This design was run with modified .lib files in place of the original ASAP7 PDK's. Gate delays, capacitances and power were changed (see the excerpt below), so these are not the results of the original ASAP7. The PDK's .lef, .gds and wire RC files are unchanged.

## src/rtl/jt900h_busseq_if.sv

```systemverilog
// Requester handshakes and external 16-bit bus of the JT900H bus sequencer.
// The sequencer uses the slave modport. A requester/bus model uses the master modport.
`timescale 1ns/1ps
interface jt900h_busseq_if;
  logic        fetch_req;
  logic [23:0] fetch_addr;
  logic        fetch_ack;
  logic [15:0] fetch_data;
  logic        op_req;
  logic        op_we;
  logic [1:0]  op_size;
  logic [23:0] op_addr;
  logic [31:0] op_wdata;
  logic        op_ack;
  logic [31:0] op_rdata;
  logic        busy;
  logic [23:0] bus_addr;
  logic        bus_cs;
  logic        bus_we;
  logic [1:0]  bus_dsn;
  logic [15:0] bus_dout;
  logic [15:0] bus_din;
  logic        bus_ok;

  modport slave (
    input  fetch_req, fetch_addr, op_req, op_we, op_size, op_addr, op_wdata,
           bus_din, bus_ok,
    output fetch_ack, fetch_data, op_ack, op_rdata, busy,
           bus_addr, bus_cs, bus_we, bus_dsn, bus_dout
  );

  modport master (
    output fetch_req, fetch_addr, op_req, op_we, op_size, op_addr, op_wdata,
           bus_din, bus_ok,
    input  fetch_ack, fetch_data, op_ack, op_rdata, busy,
           bus_addr, bus_cs, bus_we, bus_dsn, bus_dout
  );
endinterface

```

## src/rtl/jt900h_busseq.sv

```systemverilog
// JT900H memory bus sequencer: arbitrates opcode fetch vs operand access on a
// shared 16-bit bus and splits unaligned 8/16/32-bit operands into byte/word cycles.
`timescale 1ns/1ps
module jt900h_busseq (
  input  logic           clk,
  input  logic           rst_n,
  jt900h_busseq_if.slave bus
);

  typedef enum logic [1:0] {IDLE, FETCH, OPER} state_t;

  // One bus sub-cycle: word-aligned address, active-low lane strobes, lane data.
  typedef struct packed {
    logic [23:0] addr;
    logic [1:0]  dsn;
    logic [15:0] dout;
    logic        word;
  } sub_t;

  // Sub-cycle at byte offset 'off' of an access of 'nbytes' bytes starting at 'base'.
  // A word cycle is used whenever the current byte is even and two or more bytes remain.
  function automatic sub_t sub_desc(input logic [23:0] base, input logic [1:0] off,
                                    input logic [2:0] nbytes, input logic [31:0] wdata);
    sub_t       d;
    logic [23:0] ba;
    logic [2:0]  rem;
    logic [7:0]  b0;
    logic [7:0]  b1;
    ba     = base + {22'd0, off};
    rem    = nbytes - {1'b0, off};
    b0     = 8'(wdata >> {off, 3'b000});
    b1     = 8'(wdata >> ({off, 3'b000} + 5'd8));
    d.addr = {ba[23:1], 1'b0};
    d.word = !ba[0] && (rem >= 3'd2);
    if (d.word) begin
      d.dsn  = 2'b00;
      d.dout = {b1, b0};
    end else if (ba[0]) begin
      d.dsn  = 2'b01;
      d.dout = {b0, 8'h00};
    end else begin
      d.dsn  = 2'b10;
      d.dout = {8'h00, b0};
    end
    return d;
  endfunction

  state_t      state_q, state_d;
  logic        last_op_q, last_op_d;      // 1 = operand path was granted last
  logic        we_q, we_d;
  logic [23:0] a_q, a_d;
  logic [31:0] wdata_q, wdata_d;
  logic [2:0]  nbytes_q, nbytes_d;
  logic [1:0]  last_sub_q, last_sub_d;
  logic [1:0]  sub_q, sub_d;
  logic [1:0]  off_q, off_d;
  logic [23:0] bus_addr_q, bus_addr_d;
  logic        bus_cs_q, bus_cs_d;
  logic        bus_we_q, bus_we_d;
  logic [1:0]  bus_dsn_q, bus_dsn_d;
  logic [15:0] bus_dout_q, bus_dout_d;
  logic        fetch_ack_q, fetch_ack_d;
  logic [15:0] fetch_data_q, fetch_data_d;
  logic        op_ack_q, op_ack_d;
  logic [31:0] op_rdata_q, op_rdata_d;
  logic        busy_q, busy_d;

  logic [2:0]  nb_gnt;
  logic [1:0]  last_gnt;
  sub_t        gnt_sub, cur_sub, nxt_sub;
  logic [1:0]  off_nxt;
  logic [7:0]  lo_byte;
  logic [31:0] rd_merge;

  assign gnt_sub = sub_desc(bus.op_addr, 2'd0, nb_gnt, bus.op_wdata);
  assign cur_sub = sub_desc(a_q, off_q, nbytes_q, wdata_q);
  assign off_nxt = off_q + (cur_sub.word ? 2'd2 : 2'd1);
  assign nxt_sub = sub_desc(a_q, off_nxt, nbytes_q, wdata_q);
  // A lone byte comes from whichever lane its address parity selects.
  assign lo_byte = (cur_sub.dsn == 2'b01) ? bus.bus_din[15:8] : bus.bus_din[7:0];

  // Place the returned lane(s) into the read buffer at the running byte offset.
  for (genvar gi = 0; gi < 4; gi++) begin : g_merge
    assign rd_merge[gi*8 +: 8] =
      (off_q == 2'(gi))                        ? lo_byte :
      (cur_sub.word && (off_q + 2'd1 == 2'(gi))) ? bus.bus_din[15:8] :
                                                  op_rdata_q[gi*8 +: 8];
  end

  // Byte count and index of the final sub-cycle for the operand being granted.
  always_comb begin
    nb_gnt   = 3'd4;
    last_gnt = bus.op_addr[0] ? 2'd2 : 2'd1;
    case (bus.op_size)
      2'd0: begin
        nb_gnt   = 3'd1;
        last_gnt = 2'd0;
      end
      2'd1: begin
        nb_gnt   = 3'd2;
        last_gnt = {1'b0, bus.op_addr[0]};
      end
      default: ;
    endcase
  end

  // Arbitration, sub-cycle sequencing and next values of all bus/result registers.
  always_comb begin
    state_d      = state_q;
    last_op_d    = last_op_q;
    we_d         = we_q;
    a_d          = a_q;
    wdata_d      = wdata_q;
    nbytes_d     = nbytes_q;
    last_sub_d   = last_sub_q;
    sub_d        = sub_q;
    off_d        = off_q;
    bus_addr_d   = bus_addr_q;
    bus_cs_d     = bus_cs_q;
    bus_we_d     = bus_we_q;
    bus_dsn_d    = bus_dsn_q;
    bus_dout_d   = bus_dout_q;
    fetch_ack_d  = 1'b0;
    fetch_data_d = fetch_data_q;
    op_ack_d     = 1'b0;
    op_rdata_d   = op_rdata_q;
    busy_d       = busy_q;
    case (state_q)
      IDLE: begin
        // No grant in an ack cycle: the requester may still hold req while it sees the ack.
        if (!fetch_ack_q && !op_ack_q) begin
          if (bus.op_req && (!bus.fetch_req || !last_op_q)) begin
            state_d    = OPER;
            last_op_d  = 1'b1;
            we_d       = bus.op_we;
            a_d        = bus.op_addr;
            wdata_d    = bus.op_wdata;
            nbytes_d   = nb_gnt;
            last_sub_d = last_gnt;
            sub_d      = 2'd0;
            off_d      = 2'd0;
            bus_addr_d = gnt_sub.addr;
            bus_cs_d   = 1'b1;
            bus_we_d   = bus.op_we;
            bus_dsn_d  = gnt_sub.dsn;
            bus_dout_d = bus.op_we ? gnt_sub.dout : 16'h0000;
            busy_d     = 1'b1;
            if (!bus.op_we) op_rdata_d = 32'h0;
          end else if (bus.fetch_req) begin
            state_d    = FETCH;
            last_op_d  = 1'b0;
            bus_addr_d = {bus.fetch_addr[23:1], 1'b0};
            bus_cs_d   = 1'b1;
            bus_we_d   = 1'b0;
            bus_dsn_d  = 2'b00;
            bus_dout_d = 16'h0000;
            busy_d     = 1'b1;
          end
        end
      end
      FETCH: begin
        if (bus.bus_ok) begin
          fetch_data_d = bus.bus_din;
          fetch_ack_d  = 1'b1;
          state_d      = IDLE;
          bus_cs_d     = 1'b0;
          bus_we_d     = 1'b0;
          bus_dsn_d    = 2'b11;
          busy_d       = 1'b0;
        end
      end
      OPER: begin
        if (bus.bus_ok) begin
          if (!we_q) op_rdata_d = rd_merge;
          if (sub_q == last_sub_q) begin
            op_ack_d  = 1'b1;
            state_d   = IDLE;
            bus_cs_d  = 1'b0;
            bus_we_d  = 1'b0;
            bus_dsn_d = 2'b11;
            busy_d    = 1'b0;
          end else begin
            sub_d      = sub_q + 2'd1;
            off_d      = off_nxt;
            bus_addr_d = nxt_sub.addr;
            bus_dsn_d  = nxt_sub.dsn;
            bus_dout_d = we_q ? nxt_sub.dout : 16'h0000;
          end
        end
      end
      default: state_d = IDLE;
    endcase
  end

  // State register; reset abandons any transaction in flight without an ack.
  always_ff @(posedge clk or negedge rst_n) begin
    if (!rst_n) begin
      state_q      <= IDLE;
      last_op_q    <= 1'b0;
      we_q         <= 1'b0;
      a_q          <= 24'h0;
      wdata_q      <= 32'h0;
      nbytes_q     <= 3'd1;
      last_sub_q   <= 2'd0;
      sub_q        <= 2'd0;
      off_q        <= 2'd0;
      bus_addr_q   <= 24'h0;
      bus_cs_q     <= 1'b0;
      bus_we_q     <= 1'b0;
      bus_dsn_q    <= 2'b11;
      bus_dout_q   <= 16'h0;
      fetch_ack_q  <= 1'b0;
      fetch_data_q <= 16'h0;
      op_ack_q     <= 1'b0;
      op_rdata_q   <= 32'h0;
      busy_q       <= 1'b0;
    end else begin
      state_q      <= state_d;
      last_op_q    <= last_op_d;
      we_q         <= we_d;
      a_q          <= a_d;
      wdata_q      <= wdata_d;
      nbytes_q     <= nbytes_d;
      last_sub_q   <= last_sub_d;
      sub_q        <= sub_d;
      off_q        <= off_d;
      bus_addr_q   <= bus_addr_d;
      bus_cs_q     <= bus_cs_d;
      bus_we_q     <= bus_we_d;
      bus_dsn_q    <= bus_dsn_d;
      bus_dout_q   <= bus_dout_d;
      fetch_ack_q  <= fetch_ack_d;
      fetch_data_q <= fetch_data_d;
      op_ack_q     <= op_ack_d;
      op_rdata_q   <= op_rdata_d;
      busy_q       <= busy_d;
    end
  end

  assign bus.fetch_ack  = fetch_ack_q;
  assign bus.fetch_data = fetch_data_q;
  assign bus.op_ack     = op_ack_q;
  assign bus.op_rdata   = op_rdata_q;
  assign bus.busy       = busy_q;
  assign bus.bus_addr   = bus_addr_q;
  assign bus.bus_cs     = bus_cs_q;
  assign bus.bus_we     = bus_we_q;
  assign bus.bus_dsn    = bus_dsn_q;
  assign bus.bus_dout   = bus_dout_q;

  // Fetch is always word-aligned; the word flag only matters for the current sub-cycle.
  logic unused_bits;
  assign unused_bits = ^{bus.fetch_addr[0], gnt_sub.word, nxt_sub.word};

endmodule

```

## src/flat_wrapper.sv

```systemverilog
// flat-port wrapper written by rule: the top's interface ports become plain ports
module jt900h_busseq_flat 
  (clk, rst_n, bus_fetch_req, bus_fetch_addr, bus_op_req, bus_op_we, bus_op_size, bus_op_addr, bus_op_wdata, bus_bus_din, bus_bus_ok, bus_fetch_ack, bus_fetch_data, bus_op_ack, bus_op_rdata, bus_busy, bus_bus_addr, bus_bus_cs, bus_bus_we, bus_bus_dsn, bus_bus_dout);
  jt900h_busseq_if bus_i ();
  input  logic clk;
  input  logic rst_n;
  input wire logic [$bits(bus_i.fetch_req)-1:0] bus_fetch_req;
  input wire logic [$bits(bus_i.fetch_addr)-1:0] bus_fetch_addr;
  input wire logic [$bits(bus_i.op_req)-1:0] bus_op_req;
  input wire logic [$bits(bus_i.op_we)-1:0] bus_op_we;
  input wire logic [$bits(bus_i.op_size)-1:0] bus_op_size;
  input wire logic [$bits(bus_i.op_addr)-1:0] bus_op_addr;
  input wire logic [$bits(bus_i.op_wdata)-1:0] bus_op_wdata;
  input wire logic [$bits(bus_i.bus_din)-1:0] bus_bus_din;
  input wire logic [$bits(bus_i.bus_ok)-1:0] bus_bus_ok;
  output wire logic [$bits(bus_i.fetch_ack)-1:0] bus_fetch_ack;
  output wire logic [$bits(bus_i.fetch_data)-1:0] bus_fetch_data;
  output wire logic [$bits(bus_i.op_ack)-1:0] bus_op_ack;
  output wire logic [$bits(bus_i.op_rdata)-1:0] bus_op_rdata;
  output wire logic [$bits(bus_i.busy)-1:0] bus_busy;
  output wire logic [$bits(bus_i.bus_addr)-1:0] bus_bus_addr;
  output wire logic [$bits(bus_i.bus_cs)-1:0] bus_bus_cs;
  output wire logic [$bits(bus_i.bus_we)-1:0] bus_bus_we;
  output wire logic [$bits(bus_i.bus_dsn)-1:0] bus_bus_dsn;
  output wire logic [$bits(bus_i.bus_dout)-1:0] bus_bus_dout;
  assign bus_i.fetch_req = bus_fetch_req;
  assign bus_i.fetch_addr = bus_fetch_addr;
  assign bus_i.op_req = bus_op_req;
  assign bus_i.op_we = bus_op_we;
  assign bus_i.op_size = bus_op_size;
  assign bus_i.op_addr = bus_op_addr;
  assign bus_i.op_wdata = bus_op_wdata;
  assign bus_i.bus_din = bus_bus_din;
  assign bus_i.bus_ok = bus_bus_ok;
  assign bus_fetch_ack = bus_i.fetch_ack;
  assign bus_fetch_data = bus_i.fetch_data;
  assign bus_op_ack = bus_i.op_ack;
  assign bus_op_rdata = bus_i.op_rdata;
  assign bus_busy = bus_i.busy;
  assign bus_bus_addr = bus_i.bus_addr;
  assign bus_bus_cs = bus_i.bus_cs;
  assign bus_bus_we = bus_i.bus_we;
  assign bus_bus_dsn = bus_i.bus_dsn;
  assign bus_bus_dout = bus_i.bus_dout;
  jt900h_busseq u_core (.clk(clk), .rst_n(rst_n), .bus(bus_i));
endmodule
```

## config.mk

```make
export PLATFORM = asap7
export DESIGN_NAME = jt900h_busseq_flat
export DESIGN_NICKNAME = d
export VERILOG_FILES = /design/src/rtl/jt900h_busseq_if.sv /design/src/rtl/jt900h_busseq.sv /design/src/flat_wrapper.sv
export SDC_FILE = /design/constraint.sdc
export NUM_CORES = 1
export LEC_CHECK = 0
export BUFFER_PORTS_ARGS = -buffer_cell BUFx4_ASAP7_75t_R
export CAP_MARGIN = 20
export CORE_MARGIN = 1.2
export CORE_UTILIZATION = 35
export CORNER = WC
export DETAILED_ROUTE_END_ITERATION = 8
export GPL_TIMING_DRIVEN = 0
export SYNTH_ARGS = -nofsm -noshare
export SYNTH_HDL_FRONTEND = slang
export SYNTH_SLANG_ARGS = --single-unit
export WC_NLDM_LIB_FILES = /design/modified/asap7sc7p5t_AO_RVT_SS_nldm_211120.lib /design/modified/asap7sc7p5t_INVBUF_RVT_SS_nldm_220122.lib /design/modified/asap7sc7p5t_OA_RVT_SS_nldm_211120.lib /design/modified/asap7sc7p5t_SIMPLE_RVT_SS_nldm_211120.lib /design/modified/asap7sc7p5t_SEQ_RVT_SS_nldm_220123.lib
```

## constraint.sdc

```tcl
# times in ps, capacitances in fF
create_clock -name clk -period 1310 [get_ports clk]
set_clock_uncertainty 10 [all_clocks]
set_input_delay 327.5 -clock clk [delete_from_list [all_inputs] [get_ports clk]]
set_output_delay 327.5 -clock clk [all_outputs]
set_load 5 [all_outputs]
```

## asap7_excerpts/config.mk

```make
# From asap7/config.mk (excerpt)
# The design's config.mk overrides what is set with ?=.
export DONT_USE_CELLS          = *x1p*_ASAP7* *xp*_ASAP7*
export DONT_USE_CELLS          += SDF* ICG*
export MIN_ROUTING_LAYER       ?= M2
export MIN_CLK_ROUTING_LAYER   ?= M4
export MAX_ROUTING_LAYER       ?= M7
```

## asap7_excerpts/tech.lef

```lef
# From asap7/lef/asap7_tech_1x_201209.lef (excerpt)
LAYER M2
  TYPE ROUTING ;
  DIRECTION HORIZONTAL ;
  WIDTH 0.018 ;
  PITCH 0.045 0.036 ;
END M2
LAYER M3
  TYPE ROUTING ;
  DIRECTION VERTICAL ;
  PITCH 0.036 ;
  WIDTH 0.018 ;
END M3
LAYER M4
  TYPE ROUTING ;
  DIRECTION HORIZONTAL ;
  PITCH 0.048 ;
  WIDTH 0.024 ;
END M4
LAYER M5
  TYPE ROUTING ;
  DIRECTION VERTICAL ;
  PITCH 0.048 ;
  WIDTH 0.024 ;
END M5
LAYER M6
  TYPE ROUTING ;
  DIRECTION HORIZONTAL ;
  PITCH 0.064 ;
  WIDTH 0.032 ;
END M6
LAYER M7
  TYPE ROUTING ;
  DIRECTION VERTICAL ;
  PITCH 0.064 ;
  WIDTH 0.032 ;
  TYPE ROUTING ;
  DIRECTION VERTICAL ;
END M7
# From asap7/lef/asap7sc7p5t_28_R_1x_220121a.lef (excerpt)
SITE asap7sc7p5t
  CLASS CORE ;
  SIZE 0.054 BY 0.270 ;
END asap7sc7p5t
```

## asap7_excerpts/setRC.tcl

```tcl
# From asap7/setRC.tcl (excerpt)
# kohm/um and fF/um, for estimates until the routed wires are extracted.
set_layer_rc -layer M2 -resistance 4.62311E-02 -capacitance 1.84542E-01
set_layer_rc -layer M3 -resistance 3.63251E-02 -capacitance 1.53955E-01
set_layer_rc -layer M4 -resistance 2.03083E-02 -capacitance 1.89434E-01
set_layer_rc -layer M5 -resistance 1.93005E-02 -capacitance 1.71593E-01
set_layer_rc -layer M6 -resistance 1.18619E-02 -capacitance 1.76146E-01
set_layer_rc -layer M7 -resistance 1.25311E-02 -capacitance 1.47030E-01
set_wire_rc -signal -resistance 3.23151E-02 -capacitance 1.73323E-01
set_wire_rc -clock -resistance 5.13971E-02 -capacitance 1.44549E-01
```

## asap7_excerpts/modified/cells.lib

```liberty
/* modified .lib: these are not the original PDK's values */
/* An excerpt, not the whole library; the values are the modified ones that the flow read. It holds,
   for a selection of cell families, the type with the most instances after synthesis (run 1). It
   also covers part of the worst setup path after synthesis (run 1). Delay tables are given for some
   arcs of that path, cut to the rows and columns near its slews and loads. Of an arc's conditions,
   only those that set its delay on the path are kept. Further tables are examples, with their first
   few index points only. All files have the units and conditions of the first. Other cells,
   attributes and tables are omitted. */
/* /design/modified/asap7sc7p5t_AO_RVT_SS_nldm_211120.lib (modified) */
library (asap7sc7p5t_AO_RVT_SS_nldm_211120) {
  delay_model : table_lookup;
  capacitive_load_unit (1,ff);
  leakage_power_unit : "1pW";
  time_unit : "1ps";
  voltage_unit : "1V";
  nom_voltage : 0.63;
  lu_table_template (delay_template_7x7_x1) {
    variable_1 : input_net_transition;
    variable_2 : total_output_net_capacitance;
  }
  power_lut_template (power_template_7x7_x1) {
    variable_1 : input_transition_time;
    variable_2 : total_output_net_capacitance;
  }
  cell (AO21x1_ASAP7_75t_R) {
    area : 0.08748;
    leakage_power () {
      value : 1659.39;
    }
    pin (Y) {
      direction : output;
      function : "(A1 * A2) + (B)";
      max_capacitance : 46.08;
      internal_power () {
        related_pin : "B";
        when : "(!A1 * !A2)";
        rise_power (power_template_7x7_x1) {
          index_1 ("5, 10, 20");
          index_2 ("0.72, 1.44, 2.88");
          values ( \
            "0.113943, 0.117681, 0.120537", \
            "0.110642, 0.114525, 0.117651", \
            "0.104574, 0.108009, 0.111899" \
          );
        }
      }
    }
    pin (A1) {
      direction : input;
      capacitance : 0.663713;
    }
    pin (A2) {
      direction : input;
      capacitance : 0.681445;
    }
    pin (B) {
      direction : input;
      capacitance : 0.682592;
    }
  }
  cell (AOI221x1_ASAP7_75t_R) {
    area : 0.20412;
    pin (Y) {
      direction : output;
      function : "(!A1 * !B1 * !C) + (!A1 * !B2 * !C) + (!A2 * !B1 * !C) + (!A2 * !B2 * !C)";
      max_capacitance : 46.08;
      timing () {
        related_pin : "C";
        timing_sense : negative_unate;
        timing_type : combinational;
        when : "(A1 * !A2 * B1 * !B2)";
        cell_rise (delay_template_7x7_x1) {
          index_1 ("5, 10, 20, 40");
          index_2 ("1.44, 2.88, 5.76");
          values ( \
            "30.2278, 46.4841, 78.7507", \
            "31.8953, 47.96, 80.1345", \
            "34.7847, 51.0055, 83.4642", \
            "41.5876, 57.827, 90.2317" \
          );
        }
      }
    }
    pin (A1) {
      direction : input;
      capacitance : 1.05894;
    }
    pin (A2) {
      direction : input;
      capacitance : 1.00069;
    }
    pin (B1) {
      direction : input;
      capacitance : 1.06055;
    }
    pin (B2) {
      direction : input;
      capacitance : 1.00908;
    }
    pin (C) {
      direction : input;
      capacitance : 1.05344;
    }
  }
}
/* /design/modified/asap7sc7p5t_INVBUF_RVT_SS_nldm_220122.lib (modified) */
library (asap7sc7p5t_INVBUF_RVT_SS_nldm_211120) {
  lu_table_template (delay_template_7x7_x1) {
    variable_1 : input_net_transition;
    variable_2 : total_output_net_capacitance;
  }
  cell (BUFx2_ASAP7_75t_R) {
    area : 0.0729;
    leakage_power () {
      value : 2432.81;
    }
    pin (Y) {
      direction : output;
      function : "A";
      max_capacitance : 92.16;
      timing () {
        related_pin : "A";
        timing_sense : positive_unate;
        timing_type : combinational;
        cell_fall (delay_template_7x7_x1) {
          index_1 ("40, 80");
          index_2 ("2.88, 5.76, 11.52");
          values ( \
            "57.5927, 67.7434, 86.257", \
            "72.3058, 82.8472, 101.656" \
          );
        }
      }
    }
    pin (A) {
      direction : input;
      capacitance : 0.653385;
    }
  }
  cell (INVx1_ASAP7_75t_R) {
    area : 0.04374;
    leakage_power () {
      value : 1039.52;
    }
    pin (Y) {
      direction : output;
      function : "!A";
      max_capacitance : 46.08;
      timing () {
        related_pin : "A";
        timing_sense : negative_unate;
        timing_type : combinational;
        cell_rise (delay_template_7x7_x1) {
          index_1 ("5, 10, 20");
          index_2 ("0.72, 1.44");
          values ( \
            "9.33987, 13.7459", \
            "11.0032, 15.4396", \
            "14.2974, 18.8271" \
          );
        }
      }
    }
    pin (A) {
      direction : input;
      capacitance : 0.555615;
    }
  }
}
/* /design/modified/asap7sc7p5t_OA_RVT_SS_nldm_211120.lib (modified) */
library (asap7sc7p5t_OA_RVT_SS_nldm_211120) {
  lu_table_template (delay_template_7x7_x1) {
    variable_1 : input_net_transition;
    variable_2 : total_output_net_capacitance;
  }
  cell (OA21x2_ASAP7_75t_R) {
    area : 0.10206;
    leakage_power () {
      value : 4517.18;
    }
    pin (Y) {
      direction : output;
      function : "(A1 * B) + (A2 * B)";
      max_capacitance : 92.16;
    }
    pin (A1) {
      direction : input;
      capacitance : 0.507875;
    }
    pin (A2) {
      direction : input;
      capacitance : 0.537495;
    }
    pin (B) {
      direction : input;
      capacitance : 0.526292;
    }
  }
  cell (OA22x2_ASAP7_75t_R) {
    area : 0.1458;
    pin (Y) {
      direction : output;
      function : "(A1 * B1) + (A1 * B2) + (A2 * B1) + (A2 * B2)";
      max_capacitance : 92.16;
      timing () {
        related_pin : "B1";
        timing_sense : positive_unate;
        timing_type : combinational;
        when : "(A1 * !A2 * !B2)";
        cell_rise (delay_template_7x7_x1) {
          index_1 ("10, 20");
          index_2 ("1.44, 2.88");
          values ( \
            "26.0866, 30.6445", \
            "28.1919, 32.7421" \
          );
        }
      }
    }
    pin (A1) {
      direction : input;
      capacitance : 0.500454;
    }
    pin (A2) {
      direction : input;
      capacitance : 0.538222;
    }
    pin (B1) {
      direction : input;
      capacitance : 0.456143;
    }
    pin (B2) {
      direction : input;
      capacitance : 0.508207;
    }
  }
}
/* /design/modified/asap7sc7p5t_SIMPLE_RVT_SS_nldm_211120.lib (modified) */
library (asap7sc7p5t_SIMPLE_RVT_SS_nldm_211120) {
  lu_table_template (delay_template_7x7_x1) {
    variable_1 : input_net_transition;
    variable_2 : total_output_net_capacitance;
  }
  power_lut_template (power_template_7x7_x1) {
    variable_1 : input_transition_time;
    variable_2 : total_output_net_capacitance;
  }
  cell (AND3x1_ASAP7_75t_R) {
    area : 0.08748;
    leakage_power () {
      value : 2653.73;
    }
    pin (Y) {
      direction : output;
      function : "(A * B * C)";
      max_capacitance : 46.08;
      timing () {
        related_pin : "C";
        timing_sense : positive_unate;
        timing_type : combinational;
        cell_rise (delay_template_7x7_x1) {
          index_1 ("40, 80, 160");
          index_2 ("0.72, 1.44, 2.88");
          values ( \
            "34.2241, 39.1152, 47.599", \
            "39.2932, 44.3213, 53.0326", \
            "47.0354, 52.2988, 61.1792" \
          );
        }
      }
    }
    pin (A) {
      direction : input;
      capacitance : 0.702295;
    }
    pin (B) {
      direction : input;
      capacitance : 0.65425;
    }
    pin (C) {
      direction : input;
      capacitance : 0.653239;
    }
  }
  cell (FAx1_ASAP7_75t_R) {
    area : 0.20412;
    leakage_power () {
      value : 3218.96;
    }
    pin (CON) {
      direction : output;
      function : "(!A * !B) + (!A * !CI) + (!B * !CI)";
      max_capacitance : 46.08;
      timing () {
        related_pin : "CI";
        timing_sense : negative_unate;
        timing_type : combinational;
        when : "(A * !B)";
        cell_fall (delay_template_7x7_x1) {
          index_1 ("20, 40");
          index_2 ("1.44, 2.88, 5.76");
          values ( \
            "25.0934, 35.415, 55.7558", \
            "30.6068, 40.6884, 61.3217" \
          );
        }
      }
    }
    pin (SN) {
      direction : output;
      function : "(A * B * !CI) + (A * !B * CI) + (!A * B * CI) + (!A * !B * !CI)";
      max_capacitance : 46.08;
    }
    pin (A) {
      direction : input;
      capacitance : 2.30355;
    }
    pin (B) {
      direction : input;
      capacitance : 2.52048;
    }
    pin (CI) {
      direction : input;
      capacitance : 1.91266;
    }
  }
  cell (NAND2x1_ASAP7_75t_R) {
    area : 0.08748;
    leakage_power () {
      value : 1886.82;
    }
    pin (Y) {
      direction : output;
      function : "(!A) + (!B)";
      max_capacitance : 46.08;
      timing () {
        related_pin : "B";
        timing_sense : negative_unate;
        timing_type : combinational;
        cell_rise (delay_template_7x7_x1) {
          index_1 ("20, 40");
          index_2 ("0.72, 1.44, 2.88");
          values ( \
            "24.3917, 31.0244, 44.295", \
            "32.1166, 40.8489, 54.5193" \
          );
        }
      }
    }
    pin (A) {
      direction : input;
      capacitance : 0.952646;
    }
    pin (B) {
      direction : input;
      capacitance : 0.952177;
    }
  }
  cell (NOR2x1_ASAP7_75t_R) {
    area : 0.08748;
    leakage_power () {
      value : 2826.79;
    }
    pin (Y) {
      direction : output;
      function : "(!A * !B)";
      max_capacitance : 46.08;
      timing () {
        related_pin : "A";
        timing_sense : negative_unate;
        timing_type : combinational;
        cell_rise (delay_template_7x7_x1) {
          index_1 ("5, 10");
          index_2 ("0.72, 1.44");
          values ( \
            "16.1759, 21.57", \
            "18.0691, 23.5032" \
          );
        }
      }
      internal_power () {
        related_pin : "B";
        rise_power (power_template_7x7_x1) {
          index_1 ("5, 10");
          index_2 ("0.72, 1.44, 2.88");
          values ( \
            "0.153994, 0.156235, 0.157466", \
            "0.149865, 0.152554, 0.154803" \
          );
        }
      }
    }
    pin (A) {
      direction : input;
      capacitance : 0.874391;
    }
    pin (B) {
      direction : input;
      capacitance : 0.888758;
    }
  }
  cell (OR3x1_ASAP7_75t_R) {
    area : 0.08748;
    leakage_power () {
      value : 2463.57;
    }
    pin (Y) {
      direction : output;
      function : "(A) + (B) + (C)";
      max_capacitance : 46.08;
      timing () {
        related_pin : "C";
        timing_sense : positive_unate;
        timing_type : combinational;
        cell_fall (delay_template_7x7_x1) {
          index_1 ("40, 80");
          index_2 ("1.44, 2.88");
          values ( \
            "73.2282, 85.105", \
            "81.301, 93.4668" \
          );
        }
      }
    }
    pin (A) {
      direction : input;
      capacitance : 0.659015;
    }
    pin (B) {
      direction : input;
      capacitance : 0.613084;
    }
    pin (C) {
      direction : input;
      capacitance : 0.613709;
    }
  }
  cell (TIEHIx1_ASAP7_75t_R) {
    area : 0.04374;
    leakage_power () {
      value : 1.88463;
    }
    pin (H) {
      direction : output;
      function : "1";
    }
  }
  cell (XNOR2x2_ASAP7_75t_R) {
    area : 0.16038;
    leakage_power () {
      value : 6002.33;
    }
    pin (Y) {
      direction : output;
      function : "(A * B) + (!A * !B)";
      max_capacitance : 92.16;
    }
    pin (A) {
      direction : input;
      capacitance : 0.875125;
    }
    pin (B) {
      direction : input;
      capacitance : 0.833027;
    }
  }
  cell (XOR2x2_ASAP7_75t_R) {
    area : 0.16038;
    pin (Y) {
      direction : output;
      function : "(A * !B) + (!A * B)";
      max_capacitance : 92.16;
      timing () {
        related_pin : "A";
        timing_sense : positive_unate;
        timing_type : combinational;
        when : "!B";
        cell_fall (delay_template_7x7_x1) {
          index_1 ("40, 80, 160");
          index_2 ("1.44, 2.88");
          values ( \
            "46.3786, 51.4444", \
            "56.8976, 62.1339", \
            "71.3528, 76.8904" \
          );
        }
      }
    }
    pin (A) {
      direction : input;
      capacitance : 0.821837;
    }
    pin (B) {
      direction : input;
      capacitance : 0.874121;
    }
  }
}
/* /design/modified/asap7sc7p5t_SEQ_RVT_SS_nldm_220123.lib (modified) */
library (asap7sc7p5t_SEQ_RVT_SS_nldm_220123) {
  lu_table_template (delay_template_7x7) {
    variable_1 : input_net_transition;
    variable_2 : total_output_net_capacitance;
  }
  power_lut_template (passive_power_template_7x1) {
    variable_1 : input_transition_time;
  }
  cell (DFFASRHQNx1_ASAP7_75t_R) {
    area : 0.37908;
    leakage_power () {
      value : 4685.14;
    }
    pin (QN) {
      direction : output;
      function : "IQN";
      max_capacitance : 46.08;
      timing () {
        related_pin : "CLK";
        timing_sense : non_unate;
        timing_type : rising_edge;
        cell_fall (delay_template_7x7) {
          index_1 ("5, 10");
          index_2 ("0.72, 1.44");
          values ( \
            "79.5418, 88.8014", \
            "81.3556, 90.6361" \
          );
        }
      }
    }
    pin (CLK) {
      direction : input;
      capacitance : 0.468701;
      internal_power () {
        when : "(!D * !RESETN * !SETN * !QN)";
        rise_power (passive_power_template_7x1) {
          index_1 ("5, 10");
          values ( \
            "0.186796, 0.185412" \
          );
        }
      }
    }
    pin (D) {
      direction : input;
      capacitance : 0.570036;
    }
    pin (RESETN) {
      direction : input;
      capacitance : 0.760347;
    }
    pin (SETN) {
      direction : input;
      capacitance : 1.10852;
    }
    ff (IQN,IQNN) {
      clear : "!SETN";
      clocked_on : "CLK";
      next_state : "!D";
      preset : "!RESETN";
    }
  }
}
```

Results with the modified .lib:
# After elaboration in Yosys (flattened, before gate mapping)
# Index checks and enable logic that the tools add are counted.
word_totals:
  output_inout_bits: 95
  register_bits: 163
  word_cells: 175
  in_bits: 104
classes:
  addsub: 9
  order_cmp: 3
  shifts: 4
  n_eq_ne: 24
  n_mux: 78
  n_reduce_logical: 36
op_table:
  columns: ["cell", "n"]
  rows:
  - ["32-bit 2-to-1 mux", 5]
  - ["32-bit by 5-bit right shift with 8-bit output", 4]
  - ["24-bit 2-to-1 mux", 5]
  - ["16-bit 2-to-1 mux", 7]
  - ["18-bit 2-to-1 mux", 6]
  - ["8-bit 2-to-1 mux", 9]
  - ["32-bit one-hot mux with 2 select lines", 1]
  - ["24-bit one-hot mux with 2 select lines", 1]
  - ["2-bit 2-to-1 mux", 20]
  - ["16-bit one-hot mux with 2 select lines", 1]
  - ["7-bit AND reduction", 4]
  - ["24-bit by 2-bit adder with 24-bit output", 1]
  - ["5-bit AND reduction", 4]
  - ["1-bit 2-to-1 mux", 15]
  - ["3-bit by 1-bit inequality test with 1-bit output, second input constant", 4]
  - ["2-bit one-hot mux with 2 select lines", 3]
  - ["2-bit one-hot mux with 3 select lines", 2]
  - ["5-bit by 4-bit adder with 5-bit output, second input constant", 2]
  - ["2-bit by 1-bit == test with 1-bit output, second input constant", 5]
  - ["2-bit == test, second input constant", 5]
  - ["2-bit inequality test, second input constant", 5]
  - ["3-bit by 2-bit >= comparator with 1-bit output, second input constant", 3]
  - ["1-bit logical AND", 9]
  - ["2-bit logical NOT", 4]
  - ["other kinds (16)", 29]

# Longest topological paths before layout
# Gate-level depths: netlist (run 1).
depth:
  depth_word: 13
  depth_mapped: 15
  ltp_nobuf: 12

# Worst setup path before layout (run 1)
# No wires, ideal clock.
synth_path:
  path_type: "register to register"
  from: "register u_core.nbytes_q[0]"
  to: "register u_core.bus_addr_q[22] (netlist: u_core.bus.bus_addr[22])"
  setup_time_ps: 33.3
  arrival_ps: 1057.8
  path_stages_with_launch: 16
  slack_ps: 208.9
  synth_period_minus_slack_ps: 1101.1
  cell_sequence: "DFFASRHQNx1 -> BUFx2 -> XOR2x2 -> AND4x1 -> AOI221x1 -> BUFx2 -> AND3x1 -> FAx1 -> OR5x2 -> OR4x2 -> BUFx6f -> OR4x2 -> OR3x1 -> NAND2x1 -> AND3x1 -> OA22x2"
synth_via:
  elab_chain_cells: 9
synth_rtl:
  columns: ["item", "line", "text"]
  rows:
  - ["start: declaration", "jt900h_busseq.sv:53", "logic [2:0] nbytes_q, nbytes_d;"]
  - ["start signal: assignment", "jt900h_busseq.sv:223", "nbytes_q <= nbytes_d;"]
  - ["3-bit by 2-bit subtractor with 3-bit output", "jt900h_busseq.sv:30", "rem = nbytes - {1'b0, off};"]
  - ["3-bit by 2-bit >= comparator with 1-bit output", "jt900h_busseq.sv:34", "d.word = !ba[0] && (rem >= 3'd2);"]
  - ["1-bit logical AND", "jt900h_busseq.sv:34", null]
  - ["2-bit 2-to-1 mux", "jt900h_busseq.sv:77", "assign off_nxt = off_q + (cur_sub.word ? 2'd2 : 2'd1);"]
  - ["2-bit adder", "jt900h_busseq.sv:77", null]
  - ["24-bit by 2-bit adder with 24-bit output", "jt900h_busseq.sv:29", "ba = base + {22'd0, off};"]
  - ["24-bit 2-to-1 mux", "jt900h_busseq.sv:175", "if (sub_q == last_sub_q) begin"]
  - ["24-bit 2-to-1 mux", "jt900h_busseq.sv:173", "if (bus.bus_ok) begin"]
  - ["24-bit one-hot mux with 2 select lines", "jt900h_busseq.sv:128", "case (state_q)"]
  - ["end signal: assignment", "jt900h_busseq.sv:227", "bus_addr_q <= bus_addr_d;"]
  - ["end: declaration", "jt900h_busseq.sv:57", "logic [23:0] bus_addr_q, bus_addr_d;"]
# Every way passes these cells. The select of a mux whose other input is x is not followed.
# A chain may end at the register's enable or synchronous reset.

# Worst setup path in the final report (run 1)
# Same ends and word-level chain as after synthesis.

# Cells and area after synthesis (run 1), for the excerpt's cell types
synth_cells_by_type:
  columns: ["cell_type", "n", "total_area_um2"]
  rows:
  - ["AO21x1", 174, 15.222]
  - ["DFFASRHQNx1", 162, 61.411]
  - ["INVx1", 116, 5.074]
  - ["NOR2x1", 81, 7.086]
  - ["BUFx2", 66, 4.811]
  - ["OA21x2", 56, 5.715]
  - ["AND3x1", 55, 4.811]
  - ["OR3x1", 45, 3.937]
  - ["NAND2x1", 35, 3.062]
  - ["AOI221x1", 9, 1.837]
  - ["XNOR2x2", 9, 1.443]
  - ["XOR2x2", 6, 0.962]
  - ["OA22x2", 4, 0.583]
  - ["FAx1", 1, 0.204]
  - ["TIEHIx1", 1, 0.044]
  - ["types not in the excerpt (27)", 261, 29.685]
  - ["all cells", 1081, 145.887]

# Slew, load and delay along the worst setup path after synthesis (run 1)
# No wires, ideal clock.
synth_launch:
  path_type: "register to register"
  launch_clk_at_ps: 0.0
synth_arcs:
  columns: ["cell_type", "arc", "edge_in_out", "in_slew_ps", "fanout", "output_load_fF", "cell_delay_ps"]
  rows:
  - ["DFFASRHQNx1", "CLK -> QN", "rise -> fall", 0.0, 2, 1.21, 84.0]
  - ["BUFx2", "A -> Y", "fall -> fall", 41.3, 10, 6.94, 72.0]
  - ["XOR2x2", "A -> Y", "fall -> fall", 53.4, 2, 1.34, 49.6]
  - ["AND4x1", "D -> Y", "fall -> fall", 18.0, 2, 1.63, 27.6]
  - ["AOI221x1", "C -> Y", "fall -> rise", 18.7, 7, 4.87, 73.0]
  - ["BUFx2", "A -> Y", "rise -> rise", 140.2, 10, 5.96, 95.0]
  - ["AND3x1", "C -> Y", "rise -> rise", 65.2, 1, 1.91, 45.2]
  - ["FAx1", "CI -> CON", "rise -> fall", 30.9, 4, 2.91, 38.5]
  - ["OR5x2", "E -> Y", "fall -> fall", 72.3, 5, 3.50, 142.4]
  - ["OR4x2", "D -> Y", "fall -> fall", 59.1, 2, 2.10, 109.2]
  - ["BUFx6f", "A -> Y", "fall -> fall", 42.3, 10, 7.27, 53.1]
  - ["OR4x2", "B -> Y", "fall -> fall", 26.0, 4, 2.99, 104.2]
  - ["OR3x1", "C -> Y", "fall -> fall", 48.6, 2, 1.59, 76.2]
  - ["NAND2x1", "B -> Y", "fall -> rise", 38.1, 1, 0.65, 30.6]
  - ["AND3x1", "C -> Y", "rise -> rise", 42.3, 1, 0.46, 32.7]
  - ["OA22x2", "B1 -> Y", "rise -> rise", 15.1, 1, 0.57, 24.4]
synth_path_end:
  arrival_ps: 1057.8
  required_ps: 1266.7
  slack_ps: 208.9

Results with the modified .lib:
==> flow_metrics.env, run 1 <==
export IMPL_busiest_layer="M2"
export IMPL_grt_max_degree=63
export IMPL_stdcell_area_sq_um=184
export IMPL_drt_pre_antenna_iters=4
export IMPL_grtUsagem2_pct=23.8
export IMPL_multiInputGateArea_sq_um=73.5
export IMPL_avgSynthCellArea_sq_um=0.135
export IMPL_ys_ff_latch=162
export IMPL_maxSlewViolCount=0
export IMPL_p_sw_mw=0.442
export IMPL_clk_latency_ps=200
export IMPL_synth_top_area_cell="DFFASRHQNx1"
export IMPL_hold_class="reg -> reg"
export IMPL_end_kind="flop"
export IMPL_synth_commonest_cells="174 x AO21x1, 162 x DFFASRHQNx1, 116 x INVx1, 81 x NOR2x1, 66 x BUFx2"
export IMPL_grt_remaining_overflow=0
export IMPL_die_h_microns=22.8
export IMPL_p_leak_nw=2560
export IMPL_die_width_microns=22.8
export IMPL_final_min_clock_period_ps=1227
export IMPL_synth_cells=1081
export IMPL_cts_buffer_depth=2
export IMPL_num_vias=12600
export IMPL_grt_pass1_vias=10900
export IMPL_fin_nets=1564
export IMPL_slew_headroom_pct=27.2
export IMPL_worstPathRequired_ps=1466
export IMPL_cts_root_buf="BUFx4"
export IMPL_hold_viol=0
export IMPL_ir_worst_vdd_mv=1.76
export IMPL_layout_drive_gt1_share_pct=33.5
export IMPL_start_util_pct=35.4
export IMPL_cts_resized_gates=0
export IMPL_use_m3_pct=19.3
export IMPL_m4_usage_pct=2.94
export IMPL_cts_sinks=162
export IMPL_timing_final_crit_share_pct=93.7
export IMPL_path_class="reg -> reg"
export IMPL_row_count=75
export IMPL_pwr_share_comb_pct=66.6
export IMPL_drt_initial_drc_count=454
export IMPL_grt_pass1_wl_mm=6.50
export IMPL_tritoncts="built"
export IMPL_route_detailed_drc=0
export IMPL_postCtsHoldBufs=0
export IMPL_n_antenna_cell=0
export IMPL_coreArea_sq_um=412
export IMPL_yosys_top_cells_area="DFFASRHQNx1 42%, AO21x1 10%, NOR2x1 4.9%, OA21x2 3.9%, INVx1 3.5%"
export IMPL_dp_hpwl_mm=3.35
export IMPL_p_int_mw=0.529
export IMPL_setup_viol=0
export IMPL_place_congestion=0.580
export IMPL_avgRoutedWirePerCell_microns=2.70
export IMPL_clk_pin_slew_ps=39
export IMPL_cts_made_buffers=17
export IMPL_wl_mm=4.39
export IMPL_io_pins=199
export IMPL_synth_top_area_share_pct=42.1
export IMPL_fmax_mhz=815
export IMPL_routed_via_density=7.74
export IMPL_cp_start_kind="flop"
export IMPL_power_density_mw_per_mm2=5290
export IMPL_grt_total_usage_pct=10.0
export IMPL_p_clk_share_pct=10.8
export IMPL_yosys_warnings=1
export IMPL_port_buffers=196
export IMPL_async_flop_share_pct=100
export IMPL_seq_area_frac_synth_pct=42.1
export IMPL_seqPwrFrac_pct=22.7
export IMPL_worstPathArrival_ps=1383
export IMPL_swShare_pct=45.4
export IMPL_ys_flop_type="DFFASRHQNx1"
export IMPL_syn_area_sq_um=146
export IMPL_worst_slew_pin_slew_ps=233
export IMPL_ant_nets=0
export IMPL_cts_htree_levels=4
export IMPL_setup_tns_final_ps=0
export IMPL_yosysMostFrequentCell="AO21x1"
export IMPL_placed_area_sq_um=178
export IMPL_critPathMaxFanout=10
export IMPL_postCtsSetupBuffers=0
export IMPL_synthDistinctLibCells=42
export IMPL_rsz0062_at_grt="no"
export IMPL_syn2layout_area_growth_pct=26.2
export IMPL_fill_cells=2165
export IMPL_seq_area_sq_um=61.4
export IMPL_status="complete, no violations"
export IMPL_die_area_sq_um=521
export IMPL_maxCapViolCount=0
power by group through the flow:
stage | clock (mW) | sequential [mW] | combinational, mW
after detailed placement | 0 | 0.223 | 0.644
after global routing | 0.111 | 0.224 | 0.672
after floorplan | 0 | 0.215 | 0.511
final | 0.105 | 0.221 | 0.648
after CTS | 0.107 | 0.221 | 0.646
after global placement | 0 | 0.223 | 0.641
per-layer routing:
layer  share of wire (%)  wire (microns)  up-vias
M7                     0               0        -
M6                     0               0        0
M5                   3.9             169        0
M4                   9.7             427      158
M3                    48            2080      902
M2                    39            1710     7111
M1                     -               -     4385
worst max-delay path, cell delays in order, from the launching register on:
cell and delay (ps):
DFFASRHQNx1 98, BUFx2 76, XOR2x2 53, AND4x1 29
AOI221x1 88, BUFx2 116, AND3x1 55, FAx1 52
OR5x2 154, OR4x2 115, BUFx6f 56, OR4x2 111
OR3x1 80, NAND2x1 34, AND3x1 35, OA22x2 26
per-stage QoR:
stage | setup WS, ps | util, % | hold slack, ps | total power [mW] | instances
floorplan | 209 | - | 64.5 | 0.726 | 1242
global placement | 115 | 43.0 | 67.9 | 0.864 | 1588
detailed placement | 108 | 43.2 | 68.9 | 0.868 | 1590
CTS | 98.6 | 44.7 | 68.6 | 0.973 | 1622
global route | 65.8 | 44.7 | 70.2 | 1.01 | 1622
finish | 82.7 | 44.7 | 68.7 | 0.974 | 1622
flip-flops by register name, summed over array words and instances (netlist names), 2 cells and up:
signal	flops
u_core.sub_q	2
u_core.off_q	2
u_core.bus.op_rdata	32
u_core.bus.fetch_data	16
u_core.bus.bus_dsn	2
u_core.a_q	24
u_core.state_q	2
u_core.last_sub_q	2
u_core.wdata_q	32
u_core.bus.bus_dout	16
u_core.bus.bus_addr	23
u_core.nbytes_q	3
final timing paths:
kind / slack, ps / to / start / depth (start not counted)
worst max-delay path: 83 / u_core.bus.bus_addr[22] / u_core.nbytes_q[0] / 15
worst min-delay path: 69 / u_core.bus.bus_we / u_core.bus.bus_we / 1
worst max register to register: 83 / u_core.bus.bus_addr[22] / u_core.nbytes_q[0] / 15
worst min register to register: 69 / u_core.bus.bus_we / u_core.bus.bus_we / 1
max in group asynchronous: 966 / u_core.bus.fetch_data[1] / rst_n / 2
min in group asynchronous: 122 / u_core.bus.bus_addr[11] / rst_n / 1
cells in the final DEF, fill, tap and decap left out, drive strengths merged, types with 23 or more instances in the layout:
cell,instances
OA21,56
BUF,294
AND3,55
AOI21,32
NAND2,35
AND2,53
NOR2,81
DFFASRHQN,162
TIEHI,162
OAI21,23
INV,124
OR3,45
OA211,32
AO21,174
layout make-up:
class	instances	share of cell area [%]
clock buffer	20	2.07
timing repair buffer	198	11.4
clock inverter	12	1.11
tie	163	3.87
buffer	76	3.14
sequential	162	33.4
multi-input combinational	725	39.9
tap	150	2.38
inverter	116	2.76
cell families (layout without fill, tap and decap cells):
family          after synthesis  count (layout)  synth area share (%)
xor+xnor                     15              15                  1.65
other cells                   2             163                0.0600
simple gates                319             319                  19.7
buf+inv                     192             422                  7.45
compound gates              390             390                  28.9
flops                       162             162                  42.1
fa+ha+maj                     1               1                 0.140
No activity file was read; power rests on OpenSTA's default activity.
==> inputs of run 2 (changes only) <==
--- a/config.mk
+++ b/config.mk
@@ -7,11 +7,14 @@
 export LEC_CHECK = 0
 export BUFFER_PORTS_ARGS = -buffer_cell BUFx4_ASAP7_75t_R
 export CAP_MARGIN = 20
+export CELL_PAD_IN_SITES_DETAIL_PLACEMENT = 0
+export CELL_PAD_IN_SITES_GLOBAL_PLACEMENT = 1
 export CORE_MARGIN = 1.2
 export CORE_UTILIZATION = 35
 export CORNER = WC
 export DETAILED_ROUTE_END_ITERATION = 8
 export GPL_TIMING_DRIVEN = 0
+export PLACE_DENSITY_LB_ADDON = 0.1
 export SYNTH_ARGS = -nofsm -noshare
 export SYNTH_HDL_FRONTEND = slang
 export SYNTH_SLANG_ARGS = --single-unit
Results with the modified .lib:
==> run 2 against run 1 <==
Sequential power about the same. Maximum frequency increased by 0.11%. Sequential cell count unchanged. Via count decreased by 3.1%. Sequential share of layout area shrank 0.066 points. Worst setup slack better by 1.4 ps.
==> flow_metrics.env, run 2 (synthesized netlist as in run 1, its figures left out) <==
export IMPL_io_pins=199
export IMPL_p_clk_share_pct=11.7
export IMPL_timing_final_crit_share_pct=93.6
export IMPL_cts_htree_levels=4
export IMPL_swShare_pct=44.7
export IMPL_start_util_pct=35.4
export IMPL_fin_cells=1623
export IMPL_ant_nets=0
export IMPL_row_count=75
export IMPL_grt_remaining_overflow=0
export IMPL_end_kind="flop"
export IMPL_setup_tns_final_ps=0
export IMPL_path_class="reg -> reg"
export IMPL_cts_made_buffers=17
export IMPL_m4_length_microns=352
export IMPL_status="complete, no violations"
export IMPL_worst_slew_pin_slew_ps=267
export IMPL_cts_root_buf="BUFx4"
export IMPL_place_congestion=0.569
export IMPL_drt_initial_drc_count=340
export IMPL_ir_worst_vdd_mv=1.53
export IMPL_cts_sinks=162
export IMPL_layout_drive_gt1_share_pct=33.6
export IMPL_cp_slowest_cell="OR5x2"
export IMPL_wl_m2_mm=1.85
export IMPL_worstPathRequired_ps=1459
export IMPL_reg2reg_depth=15
export IMPL_cp_start_kind="flop"
export IMPL_clk_pin_slew_ps=38
export IMPL_postCtsHoldBufs=0
export IMPL_routed_via_density=7.50
export IMPL_hold_depth=1
export IMPL_num_vias=12200
export IMPL_postCtsSetupBuffers=0
export IMPL_clk_latency_ps=195
export IMPL_grt_max_degree=55
export IMPL_grt_total_usage_pct=10.5
export IMPL_dr_wl_m3_mm=2.19
export IMPL_n_antenna_cell=0
export IMPL_die_width_microns=22.8
export IMPL_grt_pass1_vias=10900
export IMPL_grt_pass1_wl_mm=6.73
export IMPL_critPathMaxFanout=10
export IMPL_route_detailed_drc=0
export IMPL_final_min_clock_period_ps=1226
export IMPL_max_stage_delay_ps=152
export IMPL_pwr_share_comb_pct=66.0
export IMPL_path_cells="BUFx2 > XOR2x2 > AND4x1 > AOI221x1 > BUFx2 > AND3x1 > FAx1 > OR5x2 > OR4x2 > BUFx6f > OR4x2 > OR3x1 > NAND2x1 > AND3x1 > OA22x2"
export IMPL_rsz0062_at_grt="no"
export IMPL_hold_class="reg -> reg"
export IMPL_power_density_mw_per_mm2=5350
export IMPL_fmax_mhz=816
export IMPL_worstPathArrival_ps=1375
export IMPL_p_leak_nw=2590
export IMPL_cts_buffer_depth=2
export IMPL_slew_headroom_pct=16.4
export IMPL_wl_mm=4.59
export IMPL_maxCapViolCount=0
export IMPL_fin_nets=1565
export IMPL_dp_hpwl_mm=3.54
export IMPL_seqPwrFrac_pct=22.3
export IMPL_die_area_sq_um=521
export IMPL_dp_cells=1591
export IMPL_port_buffers=196
export IMPL_cts_resized_gates=0
export IMPL_coreArea_sq_um=412
export IMPL_setup_viol=0
export IMPL_hold_viol=0
export IMPL_maxSlewViolCount=0
export IMPL_whs_ps=66.8
export IMPL_final_common_cell="BUFx4"
export IMPL_drt_pre_antenna_iters=4
export IMPL_final_cell_mix="197 x BUFx4, 174 x AO21x1, 162 x DFFASRHQNx1, 162 x TIEHIx1, 116 x INVx1"
export IMPL_p_sw_mw=0.441
export IMPL_p_int_mw=0.543
export IMPL_die_h_microns=22.8
export IMPL_tritoncts="built"
export IMPL_syn2layout_area_growth_pct=26.5
export IMPL_avgRoutedWirePerCell_microns=2.83
-- run 2: metal layers --
metal  vias up  GRT usage, %  part of all wire, %
M1        4387             -                    -
M2        6889          24.6                   40
M3         730          20.5                   48
M4         160          2.87                  7.7
M5           0          3.43                  4.2
M6           0             0                    0
M7           -             0                    0
-- run 2: worst paths after layout --
check | start | end | slack (ps)
worst min-delay path | u_core.bus.bus_cs | u_core.bus.bus_cs | 67
worst min register to register | u_core.bus.bus_cs | u_core.bus.bus_cs | 67
worst max register to register | u_core.nbytes_q[0] | u_core.bus.bus_addr[22] | 84
min in group asynchronous | rst_n | u_core.bus.bus_addr[5] | 118
worst max-delay path | u_core.nbytes_q[0] | u_core.bus.bus_addr[22] | 84
max in group asynchronous | rst_n | u_core.nbytes_q[0] | 823
-- run 2: power by group through the flow --
stage                     Sequential, mW  Combinational [mW]  Clock [mW]
final                              0.220               0.651       0.115
after global routing               0.225               0.677       0.121
after CTS                          0.221               0.651       0.117
after detailed placement           0.224               0.650           0
after global placement             0.224               0.646           0
after floorplan                    0.215               0.511           0
-- run 2: layout make-up --
class	instances	area, sq um
clock inverters	7	0.656
multi-input cells	725	73.5
clock buffers	25	5.12
fillers	2305	228
plain buffers	76	5.79
repair buffers	199	21.4
flip-flops and latches	162	61.4
tie cells	163	7.13
well taps	150	4.37
inverters	116	5.07
-- run 2: through the flow --
stage	power [mW]	utilization (%)	setup WS [ps]	instance area (sq um)
2_1_floorplan	0.726	-	209	153
3_5_place_dp	0.873	43.4	107	179
3_3_place_gp	0.870	43.0	106	177
5_1_grt	1.02	44.8	53.1	184
6_report	0.987	44.8	84.1	184
4_1_cts	0.989	44.8	92.2	184
-- run 2: worst max-delay path, delay by kind of cell (launching register included) --
kind	cells	cell delay [ps]
buffers and inverters	3	247
XOR/XNOR	1	55
AND/OR/NAND/NOR	8	609
flip-flops	1	97
AO/OA/AOI/OAI	2	111
adder cells (fa/ha/maj)	1	55
==> inputs of run 3 (changes only) <==
--- a/config.mk
+++ b/config.mk
@@ -6,7 +6,7 @@
 export NUM_CORES = 1
 export LEC_CHECK = 0
 export BUFFER_PORTS_ARGS = -buffer_cell BUFx4_ASAP7_75t_R
-export CAP_MARGIN = 20
+export CAP_MARGIN = 15
 export CELL_PAD_IN_SITES_DETAIL_PLACEMENT = 0
 export CELL_PAD_IN_SITES_GLOBAL_PLACEMENT = 1
 export CORE_MARGIN = 1.2
@@ -14,6 +14,7 @@
 export CORNER = WC
 export DETAILED_ROUTE_END_ITERATION = 8
 export GPL_TIMING_DRIVEN = 0
+export MAX_ROUTING_LAYER = M5
 export PLACE_DENSITY_LB_ADDON = 0.1
 export SYNTH_ARGS = -nofsm -noshare
 export SYNTH_HDL_FRONTEND = slang
==> constraint.sdc (replaced) <==
# times in ps, capacitances in fF
create_clock -name clk -period 1470 [get_ports clk]
set_clock_uncertainty 10 [all_clocks]
set_input_delay 367.5 -clock clk [delete_from_list [all_inputs] [get_ports clk]]
set_output_delay 367.5 -clock clk [all_outputs]
set_load 5 [all_outputs]
Results with the modified .lib:
==> run 3 against run 2 <==
Wire length is 0.13% lower. Final cell count is the same. Non-clock buffer count is the same. Maximum frequency fell by 0.12%. Power is 11% lower. Cell area is the same. Register-to-register slack gained 160 ps. Sequential power fell by 10%. Largest cell class unchanged.
==> flow_metrics.env, run 3 (synthesized netlist as in run 1, its figures left out) <==
export IMPL_end_kind="flop"
export IMPL_rsz0062_at_grt="no"
export IMPL_grt_pass1_vias=10900
export IMPL_dp_hpwl_mm=3.54
export IMPL_clk_pin_slew_ps=38
export IMPL_maxSlewViolCount=0
export IMPL_max_stage_delay_ps=152
export IMPL_final_common_cell="BUFx4"
export IMPL_clk_latency_ps=195
export IMPL_postCtsHoldBufs=0
export IMPL_drt_pre_antenna_iters=4
export IMPL_stdcell_area_sq_um=184
export IMPL_postCtsSetupBuffers=0
export IMPL_reg2reg_depth=15
export IMPL_ff2ff_setup_slack_ps=243
export IMPL_setup_tns_final_ps=0
export IMPL_fin_total_pwr_mw=0.879
export IMPL_hold_viol=0
export IMPL_path_class="reg -> reg"
export IMPL_cpLargestDelayFamily="simple AND/OR/NAND/NOR gates"
export IMPL_status="complete, no violations"
export IMPL_grt_pass1_wl_mm=6.73
export IMPL_r2r_start="u_core.nbytes_q[0]"
export IMPL_start_util_pct=35.4
export IMPL_io_pins=199
export IMPL_worstPathArrival_ps=1375
export IMPL_drt_initial_drc_count=353
export IMPL_fin_nets=1565
export IMPL_hold_class="reg -> reg"
export IMPL_grtUsagem2_pct=24.7
export IMPL_grt_max_degree=55
export IMPL_routed_via_density=7.44
export IMPL_placed_area_sq_um=179
export IMPL_slew_headroom_pct=17.3
export IMPL_path_cells="BUFx2 > XOR2x2 > AND4x1 > AOI221x1 > BUFx2 > AND3x1 > FAx1 > OR5x2 > OR4x2 > BUFx6f > OR4x2 > OR3x1 > NAND2x1 > AND3x1 > OA22x2"
export IMPL_timing_final_crit_share_pct=83.5
export IMPL_cts_sinks=162
export IMPL_cts_root_buf="BUFx4"
export IMPL_ant_nets=0
export IMPL_place_congestion=0.606
export IMPL_wl_mm=4.58
export IMPL_worstPathRequired_ps=1618
export IMPL_critPathMaxFanout=10
export IMPL_syn2layout_area_growth_pct=26.5
export IMPL_die_area_sq_um=521
export IMPL_power_density_mw_per_mm2=4770
export IMPL_worst_slew_pin_slew_ps=265
export IMPL_n_antenna_cell=0
export IMPL_final_cell_mix="197 x BUFx4, 174 x AO21x1, 162 x DFFASRHQNx1, 162 x TIEHIx1, 116 x INVx1"
export IMPL_tritoncts="built"
export IMPL_fin_ws_ps=243
export IMPL_setup_viol=0
export IMPL_cts_made_buffers=17
export IMPL_m4_usage_pct=2.79
export IMPL_avgRoutedWirePerCell_microns=2.82
export IMPL_route_detailed_drc=0
export IMPL_cts_htree_levels=4
export IMPL_final_min_clock_period_ps=1227
export IMPL_ir_worst_vdd_mv=1.36
export IMPL_coreArea_sq_um=412
export IMPL_num_vias=12100
export IMPL_cp_start_kind="flop"
export IMPL_port_buffers=196
export IMPL_hold_depth=1
export IMPL_hold_path_startpoint="u_core.bus.bus_cs"
export IMPL_cp_slowest_cell="OR5x2"
export IMPL_fmax_mhz=815
export IMPL_grt_remaining_overflow=0
export IMPL_busiest_layer="M2"
export IMPL_layout_drive_gt1_share_pct=33.6
export IMPL_die_width_microns=22.8
export IMPL_row_count=75
export IMPL_final_core_util_pct=44.8
export IMPL_cts_resized_gates=0
export IMPL_critPathBufInv=3
export IMPL_maxCapViolCount=0
export IMPL_regToRegEndpoint="u_core.bus.bus_addr[22]"
export IMPL_cts_buffer_depth=2
export IMPL_min_to="u_core.bus.bus_cs"
export IMPL_grt_total_usage_pct=13.6
export IMPL_die_h_microns=22.8
export IMPL_place_ws_ps=267
export IMPL_use_m3_pct=20.4
export IMPL_p_leak_nw=2590
[run 3: cell counts in the layout (fill, tap and decap cells not counted)]
No cell type changed its count.
[run 3: worst max path at each step]
stage / to / cells after the start / from
floorplan: u_core.bus.bus_addr[22] / 15 / u_core.nbytes_q[0]
detailed placement: u_core.bus.bus_addr[22] / 15 / u_core.nbytes_q[0]
global placement: u_core.bus.bus_addr[22] / 15 / u_core.nbytes_q[0]
global route: u_core.bus.bus_addr[22] / 15 / u_core.nbytes_q[0]
finish: u_core.bus.bus_addr[22] / 15 / u_core.nbytes_q[0]
CTS: u_core.bus.bus_addr[22] / 15 / u_core.nbytes_q[0]
[run 3: per-layer routing]
metal	routed length, microns	part of all wire (%)	vias to the layer above
M1	-	-	4387
M2	1880	41	6878
M3	2170	47	654
M4	325	7.1	159
M5	204	4.5	0
M6	0	0	0
M7	0	0	-
[run 3: layout make-up]
| cell class | instances | area [sq um] |
|---|---|---|
| tie cells | 163 | 7.13 |
| plain buffers | 76 | 5.79 |
| well taps | 150 | 4.37 |
| fillers | 2305 | 228 |
| multi-input cells | 725 | 73.5 |
| clock buffers | 25 | 5.12 |
| repair buffers | 199 | 21.4 |
| clock inverters | 7 | 0.656 |
| inverters | 116 | 5.07 |
| flip-flops and latches | 162 | 61.4 |
[run 3: power by group]
part	internal (mW)	switching, mW	total (mW)	leakage (nW)
Combinational	0.273	0.305	0.580	1990
Clock	0.0576	0.0452	0.103	153
Sequential	0.154	0.0424	0.197	443
Total	0.484	0.393	0.879	2590
[run 3: through the flow]
| stage | hold WS, ps | std cells |
|---|---|---|
| 5_1_grt | 70.7 | 1623 |
| 3_5_place_dp | 67.9 | 1591 |
| 3_3_place_gp | 67.9 | 1588 |
| 2_1_floorplan | 64.5 | 1242 |
| 6_report | 66.7 | 1623 |
| 4_1_cts | 67.5 | 1623 |
